## config.mk

```make
export PLATFORM = asap7
export DESIGN_NAME = int_log_ctrl
export DESIGN_NICKNAME = d
export VERILOG_FILES = /design/src/rtl/int_log_pkg.sv /design/src/rtl/int_log_fifo.sv /design/src/rtl/int_log_ctrl.sv
export SDC_FILE = /design/constraint.sdc
export NUM_CORES = 1
export LEC_CHECK = 0
export ABC_CLOCK_PERIOD_IN_PS = 1150
export BUFFER_PORTS_ARGS = -buffer_cell BUFx2_ASAP7_75t_R
export CORE_MARGIN = 1
export CORE_UTILIZATION = 55
export CORNER = WC
export CTS_CLUSTER_DIAMETER = 8
export CTS_CLUSTER_SIZE = 30
export DETAILED_ROUTE_END_ITERATION = 16
export PLACE_DENSITY = 0.77
export RECOVER_POWER = 25
export SLEW_MARGIN = 20
export SYNTH_ARGS = -nofsm -noshare
export SYNTH_HDL_FRONTEND = slang
export SYNTH_SLANG_ARGS = --single-unit
```

## constraint.sdc

```tcl
# times in ps, capacitances in fF
create_clock -name clk -period 1150 [get_ports clk]
set_input_delay 172.5 -clock clk [delete_from_list [all_inputs] [get_ports clk]]
set_output_delay 172.5 -clock clk [all_outputs]
set_load 0.5 [all_outputs]
```

## src/rtl/int_log_pkg.sv

```systemverilog
// int_log_pkg: shared opcodes, FSM states and data width for the logic unit controller
package int_log_pkg;
    localparam int DW = 64;
    localparam logic [2:0] OP_AND  = 3'b000;
    localparam logic [2:0] OP_NAND = 3'b001;
    localparam logic [2:0] OP_OR   = 3'b010;
    localparam logic [2:0] OP_NOR  = 3'b011;
    localparam logic [2:0] OP_XOR  = 3'b100;
    localparam logic [2:0] OP_XNOR = 3'b101;
    localparam logic [2:0] OP_NOT  = 3'b110;
    localparam logic [2:0] OP_ILL  = 3'b111;
    typedef enum logic [1:0] {IDLE, ISSUE, WAIT, RESP} state_e;
endpackage

```

## src/rtl/int_log_fifo.sv

```systemverilog
// int_log_fifo: command FIFO with wrapping pointers and occupancy count
module int_log_fifo #(
    parameter int DEPTH = 4,
    parameter int W = 8
) (
    input  logic                           clk,
    input  logic                           rst_n,
    input  logic                           push,
    input  logic                           pop,
    input  logic [W-1:0]                   din,
    output logic [W-1:0]                   dout,
    output logic [$clog2(DEPTH+1)-1:0]     count
);
    localparam int AW = $clog2(DEPTH);
    localparam int CW = $clog2(DEPTH+1);
    logic [W-1:0]  mem_q [DEPTH];
    logic [AW-1:0] wr_q, wr_d, rd_q, rd_d;
    logic [CW-1:0] count_q, count_d;
    always_comb begin
        wr_d    = wr_q + AW'(push);
        rd_d    = rd_q + AW'(pop);
        count_d = count_q + CW'(push) - CW'(pop);
    end
    always_ff @(posedge clk or negedge rst_n) begin
        if (!rst_n) begin
            wr_q    <= '0;
            rd_q    <= '0;
            count_q <= '0;
        end else begin
            wr_q    <= wr_d;
            rd_q    <= rd_d;
            count_q <= count_d;
        end
    end
    always_ff @(posedge clk) begin
        if (push) mem_q[wr_q] <= din;
    end
    assign dout  = mem_q[rd_q];
    assign count = count_q;
endmodule

```

## src/rtl/int_log_ctrl.sv

```systemverilog
// int_log_ctrl: queues tagged logic commands, issues them to the logic unit and returns tagged results
module int_log_ctrl
    import int_log_pkg::*;
#(
    parameter int DEPTH = 4,
    parameter int LAT = 1,
    parameter int TAGW = 4
) (
    input  logic                       clk,
    input  logic                       rst_n,
    input  logic                       cmd_valid,
    output logic                       cmd_ready,
    input  logic [2:0]                 cmd_op,
    input  logic [DW-1:0]              cmd_opa,
    input  logic [DW-1:0]              cmd_opb,
    input  logic [TAGW-1:0]            cmd_tag,
    output logic [2:0]                 log_op,
    output logic [DW-1:0]              log_opa,
    output logic [DW-1:0]              log_opb,
    input  logic [DW-1:0]              log_out,
    output logic                       rsp_valid,
    input  logic                       rsp_ready,
    output logic [DW-1:0]              rsp_data,
    output logic [TAGW-1:0]            rsp_tag,
    output logic                       rsp_err,
    output logic                       busy,
    output logic [$clog2(DEPTH+1)-1:0] fifo_count
);
    localparam int CW = $clog2(DEPTH+1);
    localparam int CNTW = $clog2(LAT+1);
    localparam int FW = 3 + 2*DW + TAGW;
    state_e          state_q, state_d;
    logic [2:0]      op_q, op_d;
    logic [DW-1:0]   opa_q, opa_d, opb_q, opb_d, data_q, data_d;
    logic [TAGW-1:0] tag_q, tag_d;
    logic [CNTW-1:0] cnt_q, cnt_d;
    logic            err_q, err_d, push, pop;
    logic [FW-1:0]   head;
    assign cmd_ready = fifo_count < CW'(DEPTH);
    assign push = cmd_valid && cmd_ready;
    int_log_fifo #(.DEPTH(DEPTH), .W(FW)) u_fifo (
        .clk   (clk),
        .rst_n (rst_n),
        .push  (push),
        .pop   (pop),
        .din   ({cmd_op, cmd_opa, cmd_opb, cmd_tag}),
        .dout  (head),
        .count (fifo_count)
    );
    always_comb begin
        state_d = state_q;
        op_d    = op_q;
        opa_d   = opa_q;
        opb_d   = opb_q;
        tag_d   = tag_q;
        cnt_d   = cnt_q;
        data_d  = data_q;
        err_d   = err_q;
        pop     = 1'b0;
        case (state_q)
            IDLE: if (fifo_count != '0) begin
                pop = 1'b1;
                {op_d, opa_d, opb_d, tag_d} = head;
                state_d = ISSUE;
            end
            ISSUE: if (op_q == OP_ILL) begin
                data_d  = '0;
                err_d   = 1'b1;
                state_d = RESP;
            end else begin
                cnt_d   = CNTW'(LAT);
                state_d = WAIT;
            end
            WAIT: begin
                cnt_d = cnt_q - CNTW'(1);
                if (cnt_q == CNTW'(1)) begin
                    data_d  = log_out;
                    err_d   = 1'b0;
                    state_d = RESP;
                end
            end
            RESP: state_d = rsp_ready ? IDLE : RESP;
        endcase
    end
    always_ff @(posedge clk or negedge rst_n) begin
        if (!rst_n) begin
            state_q <= IDLE;
            op_q    <= '0;
            opa_q   <= '0;
            opb_q   <= '0;
            tag_q   <= '0;
            cnt_q   <= '0;
            data_q  <= '0;
            err_q   <= 1'b0;
        end else begin
            state_q <= state_d;
            op_q    <= op_d;
            opa_q   <= opa_d;
            opb_q   <= opb_d;
            tag_q   <= tag_d;
            cnt_q   <= cnt_d;
            data_q  <= data_d;
            err_q   <= err_d;
        end
    end
    assign log_op    = op_q;
    assign log_opa   = opa_q;
    assign log_opb   = opb_q;
    assign rsp_valid = state_q == RESP;
    assign rsp_data  = data_q;
    assign rsp_tag   = tag_q;
    assign rsp_err   = err_q;
    assign busy      = (state_q != IDLE) || (fifo_count != '0);
endmodule

```

# After elaboration in Yosys (flattened, before gate mapping)
# Memories as Yosys holds them, arrays and structs flattened. A register that Yosys moved wholly into a read port is not among the register bits.
# Index checks and enable logic that the tools add are counted.
dict set report op_classes {
  addsub 5
  n_lt_le_gt_ge 1
  eq_ne 8
  mux 17
  reduce_logical 11
}
# operator count
set ops {}
lappend ops {{2-to-1 mux 64 bit} 2}
lappend ops {{one-hot mux 64 bit (2 select lines)} 1}
lappend ops {{2-to-1 mux 1 bit} 8}
lappend ops {{inequality test 2 bit, second input constant} 4}
lappend ops {{one-hot mux 2 bit (4 select lines)} 1}
lappend ops {{2-to-1 mux 2 bit} 3}
lappend ops {{AND reduction 2 bit} 3}
lappend ops {{adder 2 x 1 -> 2 bit} 2}
lappend ops {{== test 2 bit, second input constant} 2}
lappend ops {{one-hot mux 1 bit (2 select lines)} 2}
lappend ops {{nonzero test 2 bit} 2}
lappend ops {{adder 3 x 1 -> 3 bit} 1}
lappend ops {{== test 3 bit, second input constant} 1}
lappend ops {{less-than comparator 3 bit, second input constant} 1}
lappend ops {{AND reduction 3 bit} 1}
lappend ops {{nonzero test 3 bit} 1}
lappend ops {{subtractor 3 x 1 -> 3 bit} 1}
lappend ops {{== test 2 x 1 -> 1 bit, second input constant} 1}
lappend ops {{zero test 2 bit} 1}
lappend ops {{logical AND 1 bit} 1}
lappend ops {{zero test 1 bit} 1}
lappend ops {{logical OR 1 bit} 1}
lappend ops {{subtractor 1 bit, second input constant} 1}
dict set report totals {
  reg_bits 75
  ramBits 540
  inputBits 203
  output_inout_bits 206
  word_cells 50
  mem_count 1
}
# memory words word_bits read_ports rd_ports_with_merged_regs wr line
set mem_list {}
lappend mem_list {u_fifo.mem_q 4 135 1 1 1 int_log_fifo.sv:16} ;# logic [W-1:0] mem_q [DEPTH];

# Depth between registers and ports, before layout
# Gate-level depths: netlist of run 1.
dict set report logic_depth {
  word_depth 4
  depth_mapped 9
}

# Modules after synthesis
# Synthesis of run 1 repeated with hierarchy kept, for this count alone.
dict set report hier_totals {
  cells_unflattened 4059
  hier_area_um2 522.737
}
# mod instances cells_per_inst area_each_um2 seq_area_each_um2
set by_module_without_submodules {}
lappend by_module_without_submodules {int_log_fifo 1 3151 377.083 160.118}
lappend by_module_without_submodules {int_log_ctrl 1 908 145.654 76.953}

# Worst setup path before layout of run 1
# Ideal clock, no wire load.
dict set report synth_path {
  path_kind {flip-flop to flip-flop}
  start {register u_fifo.count_q[2] (netlist: u_fifo.count[2])}
  end {register u_fifo.count_q[2] (netlist: u_fifo.count[2])}
  setup_ps 34.1
  t_arrival_ps 419.0
  slack_ps 696.9
  path_stages_with_launch 10
  path_buffers 2
  period_less_slack_ps 453.1
  cell_sequence {DFFASRHQNx1 -> BUFx3 -> AND3x2 -> OR3x1 -> BUFx2 -> OAI21x1 -> AND3x1 -> FAx1 -> MAJx2 -> INVx1}
}
dict set report synth_between {
  elab_chain_cells 4
  word_cells_on_any_way 7
}
# element line
set synth_rtl {}
lappend synth_rtl {{start: declaration} int_log_fifo.sv:18} ;# logic [CW-1:0] count_q, count_d;
lappend synth_rtl {{start signal: assignment} int_log_fifo.sv:32} ;# count_q <= count_d;
lappend synth_rtl {{less-than comparator 3 bit / nonzero test 3 bit (equally long branches)} {int_log_ctrl.sv:39, int_log_ctrl.sv:61}}
lappend synth_rtl {{logical AND 1 bit / 2-to-1 mux 1 bit (equally long branches)} {int_log_ctrl.sv:40, int_log_ctrl.sv:61}}
lappend synth_rtl {{adder 3 x 1 -> 3 bit / 2-to-1 mux 1 bit (equally long branches)} {int_log_fifo.sv:22, int_log_ctrl.sv:60}}
lappend synth_rtl {{subtractor 3 x 1 -> 3 bit (*)} int_log_fifo.sv:22} ;# count_d = count_q + CW'(push) - CW'(pop);
lappend synth_rtl {{net u_fifo.count_d[2]} int_log_fifo.sv:18}
# The timed path passes the listed nets; every way through them passes the cells marked *.
# A chain may end at the register's enable or synchronous reset.

# Worst setup path in the final report of run 1
dict set report layout_path {
  start {register u_fifo.count_q[2] (netlist: u_fifo.count[2])}
  end {memory u_fifo.mem_q[3][23] (netlist bit)}
}
dict set report layout_between {
  elab_chain_cells 4
}
# element line
set layout_rtl {}
lappend layout_rtl {{less-than comparator 3 bit} int_log_ctrl.sv:39} ;# assign cmd_ready = fifo_count < CW'(DEPTH);
lappend layout_rtl {{logical AND 1 bit} int_log_ctrl.sv:40} ;# assign push = cmd_valid && cmd_ready;
lappend layout_rtl {{2-to-1 mux 1 bit} int_log_fifo.sv:36} ;# if (push) mem_q[wr_q] <= din;
lappend layout_rtl {{2-to-1 mux 1 bit (not written as such)} int_log_fifo.sv:36}
lappend layout_rtl {{end: declaration} int_log_fifo.sv:16}
# No other way between the ends.

==> run_results.csv, run 1 <==
group,metric,value,unit
detailed_routing,via_per_inst,7.19,
layout,layout.nets,4154,
clock_network,post_cts_resize_count,0,
power_and_ir_drop,power.share.switching,0.323,
synth,synth_area_leader_cell,"DFFHQNx1",
worst_setup_path,critPathMaxFanout,82,
worst_setup_path,cp-end-kind,"flip-flop",
worst_setup_path,reg2regPathDepth,7,
floorplan,initial_core_util,0.554,
outcome,violations,"max-slew violations",
clock_network,cts.sinks,750,
floorplan,die-area,983,µm²
synth,synth_top_area_frac,0.332,
detailed_routing,firstDrtPassIters,4,
sta,tns,0,ps
min_path,hold_class,"input pin to flip-flop",
global_route,grt_first_pass_wirelength,14100,µm
job,cap_violations,0,
synth,ys_seq_elements,750,
sta,maxSlewViolCount,233,
sta,clock-skew-final,16.2,ps
outcome,status,"complete, but fails checks",
synth,netlist_area,474,µm²
power_and_ir_drop,p_switching,1.02,mW
detailed_routing,ant_nets,0,
placement,io_buffers,408,
synth,synth_fa_ha_area_frac,0.000708,
detailed_routing,drt_iter0_drc,894,
power_and_ir_drop,p_per_area,6010,nW/µm²
clock_network,clkTransAtPathRegs,27,ps
sta,hold_slack,46.5,ps
worst_setup_path,path_class,"flip-flop to flip-flop",
global_route,grt_pass1_vias,27300,
clock_network,cts_buffers,46,
synth,synth_compound_area_frac,0.217,
global_route,grt_max_degree,100,
synth,synthXorXnorAreaFrac,0.00135,
sta,finalCritPeriodShare,0.744,
placement,routabilityCongestion,0.565,
power_and_ir_drop,p_seq_frac,0.425,
clock_network,cts_tree,"done",
sta,fin_crit,856,ps
clock_network,postCtsSetupRepairBufs,0,
clock_network,max-clock-path-buffers,3,
floorplan,core-area,855,µm²
floorplan,die_x,31.3,µm
detailed_routing,wl_m2,3470,µm
worst_setup_path,required,1262,ps
global_route,gr-total-overflow,0,
synth,yosysWarningCount,1,
layout,layout_common_cells,"DFFHQNx1 (540), INVx1 (479), BUFx2 (436)",
power_and_ir_drop,pwr-share-comb,0.414,
sta,rsz0062_at_grt,"false",
min_path,hold_depth,2,
sta,slew-limit-headroom,-0.588,
synth,netlist_instances,3548,
sta,fmax,1170,MHz
synth,synthSimpleGateAreaFrac,0.179,
floorplan,placementRows,108,
placement,hpwl,5840,µm
power_and_ir_drop,intPower,2.14,mW
synth,syn_area_per_cell,0.134,µm²
worst_setup_path,critPathLaunchType,"flip-flop",
global_route,track_usage,0.109,
sta,worstMarginPinSlew,508,ps
sta,setup-violations-final,0,
layout,drive_gt1_frac,0.279,
detailed_routing,routedWlPerCell,2.14,µm
worst_setup_path,crit_arrival,967,ps
synth,synth_comb_area_leader,"compound AO/OA/AOI/OAI gates",
clock_network,clockRootBuffer,"BUFx8",
sta,hold_viol,0,
clock_network,worstSkewPairLatency,143,ps
layout,antenna_cells,0,
power_and_ir_drop,power_leakage,5350,nW
floorplan,die_h,31.3,µm
detailed_routing,wl_m4,1050,µm
floorplan,pin_count,409,
clock_network,cts_max_level,2,
layout,syn_to_final_growth,11.4,%
power_and_ir_drop,power_frac_clock,0.160,
synth,synth_ff_type,"DFFHQNx1",
synth,yosysSeqAreaShare,0.500,
synth,synth_area_leaders,"DFFHQNx1 (33%), DFFASRHQNx1 (17%), NOR2x1 (7.6%)",
power_and_ir_drop,vdd_drop_max,2.06,mV
synth,async_reset_ff_frac,0.280,
layout,layout_commonest_cell,"DFFHQNx1",
clock_network,postCtsHoldBufs,0,
synth,ys_types,28,
detailed_routing,drc_errors,0,
detailed_routing,drt-total-wl,9120,µm
detailed_routing,vias,30600,
detailed_routing,wl_m3,4230,µm
==> kinds of logic after synthesis <==
| group | count (synthesis) |
|---|---|
| flops | 750 |
| simple gates | 968 |
| other cells | 1 |
| xor+xnor | 4 |
| buf+inv | 805 |
| fa+ha+maj | 2 |
| compound gates | 1018 |
==> metal layers <==
layer | vias up | GRT usage | share of wire
M3 | 1645 | 0.214 | 0.46
M4 | 275 | 0.0298 | 0.12
M1 | 12000 | - | -
M2 | 16700 | 0.264 | 0.38
M6 | 0 | 0 | 0
M5 | 2 | 0.0275 | 0.040
M7 | - | 0 | 0
==> worst max-delay path, stage by stage (launching register included) <==
cell	delay, ps
DFFASRHQNx1	143
NAND2x1	65
OR3x1	43
BUFx2	55
BUFx2	157
BUFx16f	90
BUFx6f	95
OA21x2	73
==> registers in the layout (all words and copies together), names as in the netlist <==
register and count:
u_fifo.count 3, log_op 3, rsp_tag 4, log_opa 64, cnt_q 1, rsp_data 64
u_fifo.wr_q 2, u_fifo.mem_q 540, state_q 2, rsp_err 1, u_fifo.rd_q 2, log_opb 64
==> path summary, 6_finish.rpt <==
path                                                  to  slack (ps)                           from
max                        u_fifo.mem_q[3][23]$_DFFE_PP_         294      u_fifo.count[2]$_DFF_PN0_
min                               state_q[1]$_DFFE_PN0P_          46                      rsp_ready
max reg2reg                u_fifo.mem_q[3][23]$_DFFE_PP_         294      u_fifo.count[2]$_DFF_PN0_
min reg2reg                u_fifo.mem_q[3][34]$_DFFE_PP_          97  u_fifo.mem_q[3][34]$_DFFE_PP_
max in group asynchronous        log_opa[29]$_DFFE_PN0P_         432                          rst_n
min in group asynchronous        log_opb[34]$_DFFE_PN0P_         146                          rst_n
==> layout make-up <==
cell class                      count  area (µm²)
Inverter                          480        21.0
Clock buffer                       51        15.5
Tap cell                          271        7.90
Clock inverter                     35        9.91
Timing Repair Buffer              470        38.2
Tie cell                          210        9.19
Sequential cell                   750         237
Fill cell                        4322         327
Multi-Input combinational cell   1992         189
==> synthesized netlist by cell type (6+ instances only) <==
cell type	n
DFFASRHQNx1	210
BUFx2	244
AO32x1	65
DFFHQNx1	540
BUFx12f	6
OR3x1	140
BUFx6f	8
OA211x2	272
NOR2x1	409
NAND2x1	408
AO21x1	406
INVx1	480
BUFx3	48
BUFx4f	19
OA21x2	271
==> power groups by stage <==
stage | registers, mW | logic [mW] | clock network, mW
after global placement | 1.37 | 1.27 | 0
after CTS | 1.35 | 1.30 | 0.511
after floorplan | 1.34 | 1.16 | 0
after global routing | 1.37 | 1.39 | 0.529
after detailed placement | 1.37 | 1.29 | 0
final | 1.35 | 1.31 | 0.507
==> stage by stage <==
| stage | area [µm²] | utilization | cells | total power, mW | worst slack, ps |
|---|---|---|---|---|---|
| finish | 528 | 0.617 | 4259 | 3.17 | 294 |
| global route | 528 | 0.617 | 4259 | 3.28 | 287 |
| CTS | 525 | 0.614 | 4247 | 3.16 | 507 |
| detailed placement | 500 | 0.585 | 4161 | 2.66 | 481 |
| global placement | 499 | 0.583 | 4157 | 2.64 | 485 |
| floorplan | 483 | - | 3757 | 2.51 | 697 |
Note: power is estimated with default switching activity, not from simulation.
==> run 2: changes to the inputs <==
- ABC_CLOCK_PERIOD_IN_PS: 1150 -> 759
- CORE_UTILIZATION: 55 -> 53
- PLACE_DENSITY: 0.77 -> 0.78
- clock period: 1150 -> 759 ps (I/O delays scaled with it)
==> run 2 against run 1 <==
The flow still finishes with violations (max-slew violations). Worst hold slack got worse by 40 ps. Combinational power increased by 53%. Wire length increased by 4.5%. Setup slack got worse by 160 ps. Via count increased by 3.7%. Flip-flop and latch count unchanged. Clock skew increased by 1.0 ps. Sequential share of layout area decreased by 0.77 points. Final area increased by 1.7%. Cell count increased by 4.0%.
==> run_results.csv, run 2 (same netlist as run 1, synthesis figures left out) <==
group,metric,value,unit
layout,syn_to_final_growth,13.3,%
sta,tns,0,ps
worst_setup_path,r2r_start,"u_fifo.count[2]$_DFF_PN0_",
sta,finalCritPeriodShare,0.822,
sta,fmax,1600,MHz
power_and_ir_drop,power_leakage,5460,nW
clock_network,postCtsSetupRepairBufs,0,
detailed_routing,via_per_inst,7.17,
sta,fin_crit,624,ps
worst_setup_path,reg2regPathDepth,4,
min_path,min_to,"u_fifo.mem_q[2][79]$_DFFE_PP_",
global_route,grt_first_pass_wirelength,14700,µm
layout,nFillCells,4357,
layout,regArea,237,µm²
detailed_routing,drt_iter0_drc,737,
layout,layout.nets,4322,
min_path,worstHoldStart,"cmd_opa[11]",
detailed_routing,routedWlPerCell,2.15,µm
placement,placed_cell_area,501,µm²
detailed_routing,ant_nets,0,
global_route,grt_max_degree,85,
power_and_ir_drop,p_seq_frac,0.426,
floorplan,die_x,31.9,µm
power_and_ir_drop,intPower,3.22,mW
power_and_ir_drop,p_per_area,8910,nW/µm²
worst_setup_path,critPathLaunch,"state_q[0]$_DFFE_PN0P_",
floorplan,initial_core_util,0.534,
clock_network,cts_tree,"done",
detailed_routing,drt-total-wl,9530,µm
worst_setup_path,r2r_slack,168,ps
worst_setup_path,cp-end-kind,"output port",
placement,routabilityCongestion,0.557,
floorplan,die_h,31.9,µm
placement,hpwl,6230,µm
layout,layout_common_cells,"BUFx2 (602), DFFHQNx1 (540), INVx1 (479)",
sta,maxSlewViolCount,126,
floorplan,core-area,887,µm²
sta,slew-limit-headroom,-0.458,
floorplan,placementRows,110,
job,cap_violations,0,
layout,instances_no_fill,4430,
detailed_routing,wl_m2,3500,µm
worst_setup_path,required,645,ps
layout,regMostFlops,"u_fifo.mem_q",
global_route,grt_pass1_vias,28200,
power_and_ir_drop,power_frac_clock,0.157,
power_and_ir_drop,vdd_drop_max,3.36,mV
layout,largest_register_ffs,540,
sta,setup-violations-final,0,
detailed_routing,firstDrtPassIters,4,
detailed_routing,wl_m3,4580,µm
clock_network,cts_buffers,44,
outcome,status,"complete, but fails checks",
worst_setup_path,critPathLaunchType,"flip-flop",
worst_setup_path,r2r-end,"log_opb[39]$_DFFE_PN0P_",
min_path,hold_class,"input pin to flip-flop",
power_and_ir_drop,p_total,4.78,mW
worst_setup_path,path_class,"flip-flop to output port",
worst_setup_path,crit_arrival,510,ps
outcome,violations,"max-slew violations",
clock_network,cts_max_level,2,
global_route,gr-total-overflow,0,
sta,worstMarginPinSlew,467,ps
layout,antenna_cells,0,
worst_setup_path,critPathMaxFanout,67,
layout,layout_commonest_cell,"BUFx2",
clock_network,cts.sinks,750,
clock_network,clockRootBuffer,"BUFx8",
power_and_ir_drop,p_switching,1.56,mW
layout,multi_input_area,189,µm²
clock_network,worstSkewPairLatency,146,ps
detailed_routing,vias,31800,
clock_network,clkTransAtPathRegs,30,ps
layout,fin_area,537,µm²
sta,clock-skew-final,17.2,ps
detailed_routing,drc_errors,0,
clock_network,max-clock-path-buffers,3,
layout,drive_gt1_frac,0.307,
placement,io_buffers,408,
power_and_ir_drop,power.share.switching,0.325,
min_path,hold_depth,2,
floorplan,die-area,1020,µm²
power_and_ir_drop,pwr-share-comb,0.418,
global_route,track_usage,0.110,
floorplan,pin_count,409,
sta,hold_viol,0,
detailed_routing,wl_m4,1130,µm
placement,dp_cells,4191,
sta,rsz0062_at_grt,"false",
[run 2: cell count changes in the layout (fill, tap and decap cells not counted), sizes merged]
cell / change
BUF: +169
CKINVDC: -4
INV: +1
[run 2: cell type report]
type	instances	area share
Tie cell	210	0.0171
Sequential cell	750	0.442
Clock inverter	32	0.0162
Tap cell	276	0.0150
Multi-Input combinational cell	1992	0.351
Timing Repair Buffer	640	0.0908
Inverter	480	0.0392
Clock buffer	50	0.0285
[run 2: how the worst max path moves through the flow]
| stage | end | slack (ps) | cells past startpoint |
|---|---|---|---|
| after floorplan | u_fifo.count[2]$_DFF_PN0_ | 306 | 9 |
| after global routing | busy | 111 | 4 |
| after detailed placement | log_opa[22]$_DFFE_PN0P_ | 212 | 5 |
| after global placement | log_opa[27]$_DFFE_PN0P_ | 221 | 5 |
| final | busy | 135 | 4 |
| after CTS | busy | 127 | 4 |
[run 2: metrics by stage]
step | setup WS (ps) | hold slack [ps] | util
2_1_floorplan | 306 | 85.6 | -
3_5_place_dp | 212 | 96.8 | 0.565
6_report | 135 | 6.45 | 0.605
5_1_grt | 111 | 0.0180 | 0.605
4_1_cts | 127 | 0.00766 | 0.599
3_3_place_gp | 221 | 97.2 | 0.564
[run 2: repair_timing]
item                                   4_1_cts  5_1_grt
endpoints found under the hold margin      186      147
gates resized for setup                      0        0
hold buffers                                92       59
[run 2: metal layers]
layer,vias to the layer above,GRT usage,share of wire
M7,-,0,0
M6,0,0,0
M5,0,0.0244,0.033
M4,265,0.0292,0.12
M3,1900,0.226,0.48
M2,17200,0.260,0.37
M1,12400,-,-
[run 2: worst max-delay path, cell delays in order (launching register included)]
cell,delay (ps)
DFFASRHQNx1,109
BUFx3,124
AND2x2,77
NAND2x1,18
BUFx2,36
[run 2: power by group through the flow]
stage,registers (mW),logic (mW),clock network (mW)
global route,2.06,2.11,0.783
detailed placement,2.06,1.97,0
finish,2.04,2.00,0.750
CTS,2.04,1.99,0.756
global placement,2.06,1.95,0
floorplan,2.04,1.76,0
==> run 3: changes to the inputs <==
- ABC_CLOCK_PERIOD_IN_PS: 759 -> 640
- CORE_UTILIZATION: 53 -> 55
- PLACE_DENSITY: 0.78 -> 0.77
- clock period: 759 -> 640 ps (I/O delays scaled with it)
==> run 3 against run 2 <==
The run still ends with max-slew violations unresolved. Sequential share of layout area is 0.15 points lower. Global-route usage is 0.20 points higher. Die area is 3.4% lower. Worst hold slack better by 9.4 ps. Largest power group unchanged.
==> run_results.csv, run 3 (same netlist as run 1, synthesis figures left out) <==
group,metric,value,unit
outcome,status,"complete, but fails checks",
outcome,violations,"max-slew violations",
clock_network,cts.sinks,750,
layout,syn_to_final_growth,13.7,%
sta,worstMarginPinSlew,490,ps
layout,layout_commonest_cell,"BUFx2",
layout,layout.nets,4378,
sta,finalCritPeriodShare,0.907,
detailed_routing,drt_iter0_drc,842,
sta,fmax,1720,MHz
sta,clock-skew-final,15.0,ps
placement,io_buffers,408,
global_route,track_usage,0.112,
job,cap_violations,0,
floorplan,die_x,31.3,µm
worst_setup_path,required,544,ps
worst_setup_path,cp_slowest_cell,"BUFx3",
detailed_routing,routedWlPerCell,2.09,µm
worst_setup_path,path_class,"flip-flop to output port",
sta,hold_slack,15.8,ps
clock_network,clockRootBuffer,"BUFx8",
detailed_routing,wl_m2,3550,µm
sta,slew-limit-headroom,-0.531,
clock_network,max-clock-path-buffers,3,
floorplan,initial_core_util,0.554,
detailed_routing,wl_m3,4370,µm
global_route,grt_max_degree,110,
layout,largest_register_ffs,540,
detailed_routing,drt-total-wl,9370,µm
sta,fin_crit,580,ps
clock_network,postCtsSetupRepairBufs,0,
detailed_routing,drc_errors,0,
worst_setup_path,crit_arrival,484,ps
layout,drive_gt1_frac,0.316,
sta,maxSlewViolCount,163,
floorplan,die_h,31.3,µm
detailed_routing,firstDrtPassIters,4,
min_path,hold_class,"input pin to flip-flop",
sta,setup-violations-final,0,
layout,regMostFlops,"u_fifo.mem_q",
layout,antenna_cells,0,
floorplan,die-area,983,µm²
layout,nFillCells,4273,
sta,hold_viol,0,
sta,rsz0062_at_grt,"false",
detailed_routing,wl_m4,1140,µm
detailed_routing,ant_nets,0,
layout,layout_common_cells,"BUFx2 (660), DFFHQNx1 (540), INVx1 (479)",
clock_network,worstSkewPairLatency,141,ps
sta,tns,0,ps
worst_setup_path,critPathMaxFanout,66,
floorplan,placementRows,108,
clock_network,clkTransAtPathRegs,32,ps
worst_setup_path,cp-end-kind,"output port",
worst_setup_path,crit_chain,"BUFx3, NOR2x1, BUFx2",
clock_network,postCtsHoldBufs,203,
floorplan,core-area,855,µm²
placement,routabilityCongestion,0.570,
power_and_ir_drop,p_per_area,10400,nW/µm²
global_route,grt_pass1_vias,28300,
worst_setup_path,cp_slowest_stage_delay,121,ps
clock_network,cts_tree,"done",
floorplan,pin_count,409,
power_and_ir_drop,power_leakage,5500,nW
clock_network,cts_buffers,43,
global_route,grt_first_pass_wirelength,14600,µm
detailed_routing,via_per_inst,7.13,
power_and_ir_drop,vdd_drop_max,4.07,mV
clock_network,cts_max_level,2,
global_route,gr-total-overflow,0,
detailed_routing,vias,31900,
worst_setup_path,critPathLaunchType,"flip-flop",
layout,utilization,0.630,
placement,hpwl,6070,µm
## run 3: cell count changes in the layout (fill, tap and decap cells not counted), moves of 2 or more
cell	delta
BUFx24	-3
CKINVDCx12	-2
BUFx2	+58
BUFx6f	+5
CKINVDCx6p67	+2
CKINVDCx10	-3
CKINVDCx14	+2
INVx13	-2
INVx8	-2
BUFx5	-4
INVx11	+2
## run 3: routing by layer
layer | vias to the layer above | track usage | share of wire
M1 | 12500 | - | -
M2 | 17100 | 0.279 | 0.38
M3 | 2039 | 0.222 | 0.47
M4 | 266 | 0.0250 | 0.12
M5 | 0 | 0.0237 | 0.033
M6 | 0 | 0 | 0
M7 | - | 0 | 0
## run 3: power breakdown
part / internal [mW] / switching, mW / total [mW]
clock network: 0.408 / 0.425 / 0.834
logic: 1.31 / 1.06 / 2.37
registers: 2.07 / 0.341 / 2.41
## run 3: cell type report
cell class	instances	area (µm²)	share of cell area
Tap cell	271	7.90	0.0147
Timing Repair Buffer	697	52.9	0.0983
Clock buffer	51	14.5	0.0269
Clock inverter	28	7.29	0.0135
Multi-Input combinational cell	1992	189	0.350
Inverter	480	21.0	0.0391
Sequential cell	750	237	0.440
Tie cell	210	9.19	0.0171
## run 3: path summary, 6_finish.rpt
check	start	end	slack, ps	depth (start not counted)
max	state_q[0]$_DFFE_PN0P_	rsp_valid	60	3
min	cmd_opa[33]	u_fifo.mem_q[1][101]$_DFFE_PP_	16	3
max reg2reg	u_fifo.wr_q[0]$_DFF_PN0_	u_fifo.mem_q[1][62]$_DFFE_PP_	98	6
min reg2reg	u_fifo.mem_q[3][107]$_DFFE_PP_	u_fifo.mem_q[3][107]$_DFFE_PP_	97	2
max in group asynchronous	rst_n	log_opa[19]$_DFFE_PN0P_	374	3
min in group asynchronous	rst_n	log_opb[43]$_DFFE_PN0P_	51	3
## run 3: critical path: cells and delay by family (launching register included)
kind,cells,cell delay [ps]
simple gates,1,63
flops,1,106
buf+inv,2,170
## run 3: through the flow
stage | setup slack, ps | power, mW | std cells | cell area, µm²
6_report | 59.6 | 5.61 | 4479 | 539
5_1_grt | 33.6 | 5.82 | 4479 | 539
4_1_cts | 52.7 | 5.62 | 4477 | 539
3_5_place_dp | 107 | 4.79 | 4195 | 502
3_3_place_gp | 110 | 4.76 | 4195 | 502
2_1_floorplan | 187 | 4.50 | 3757 | 483
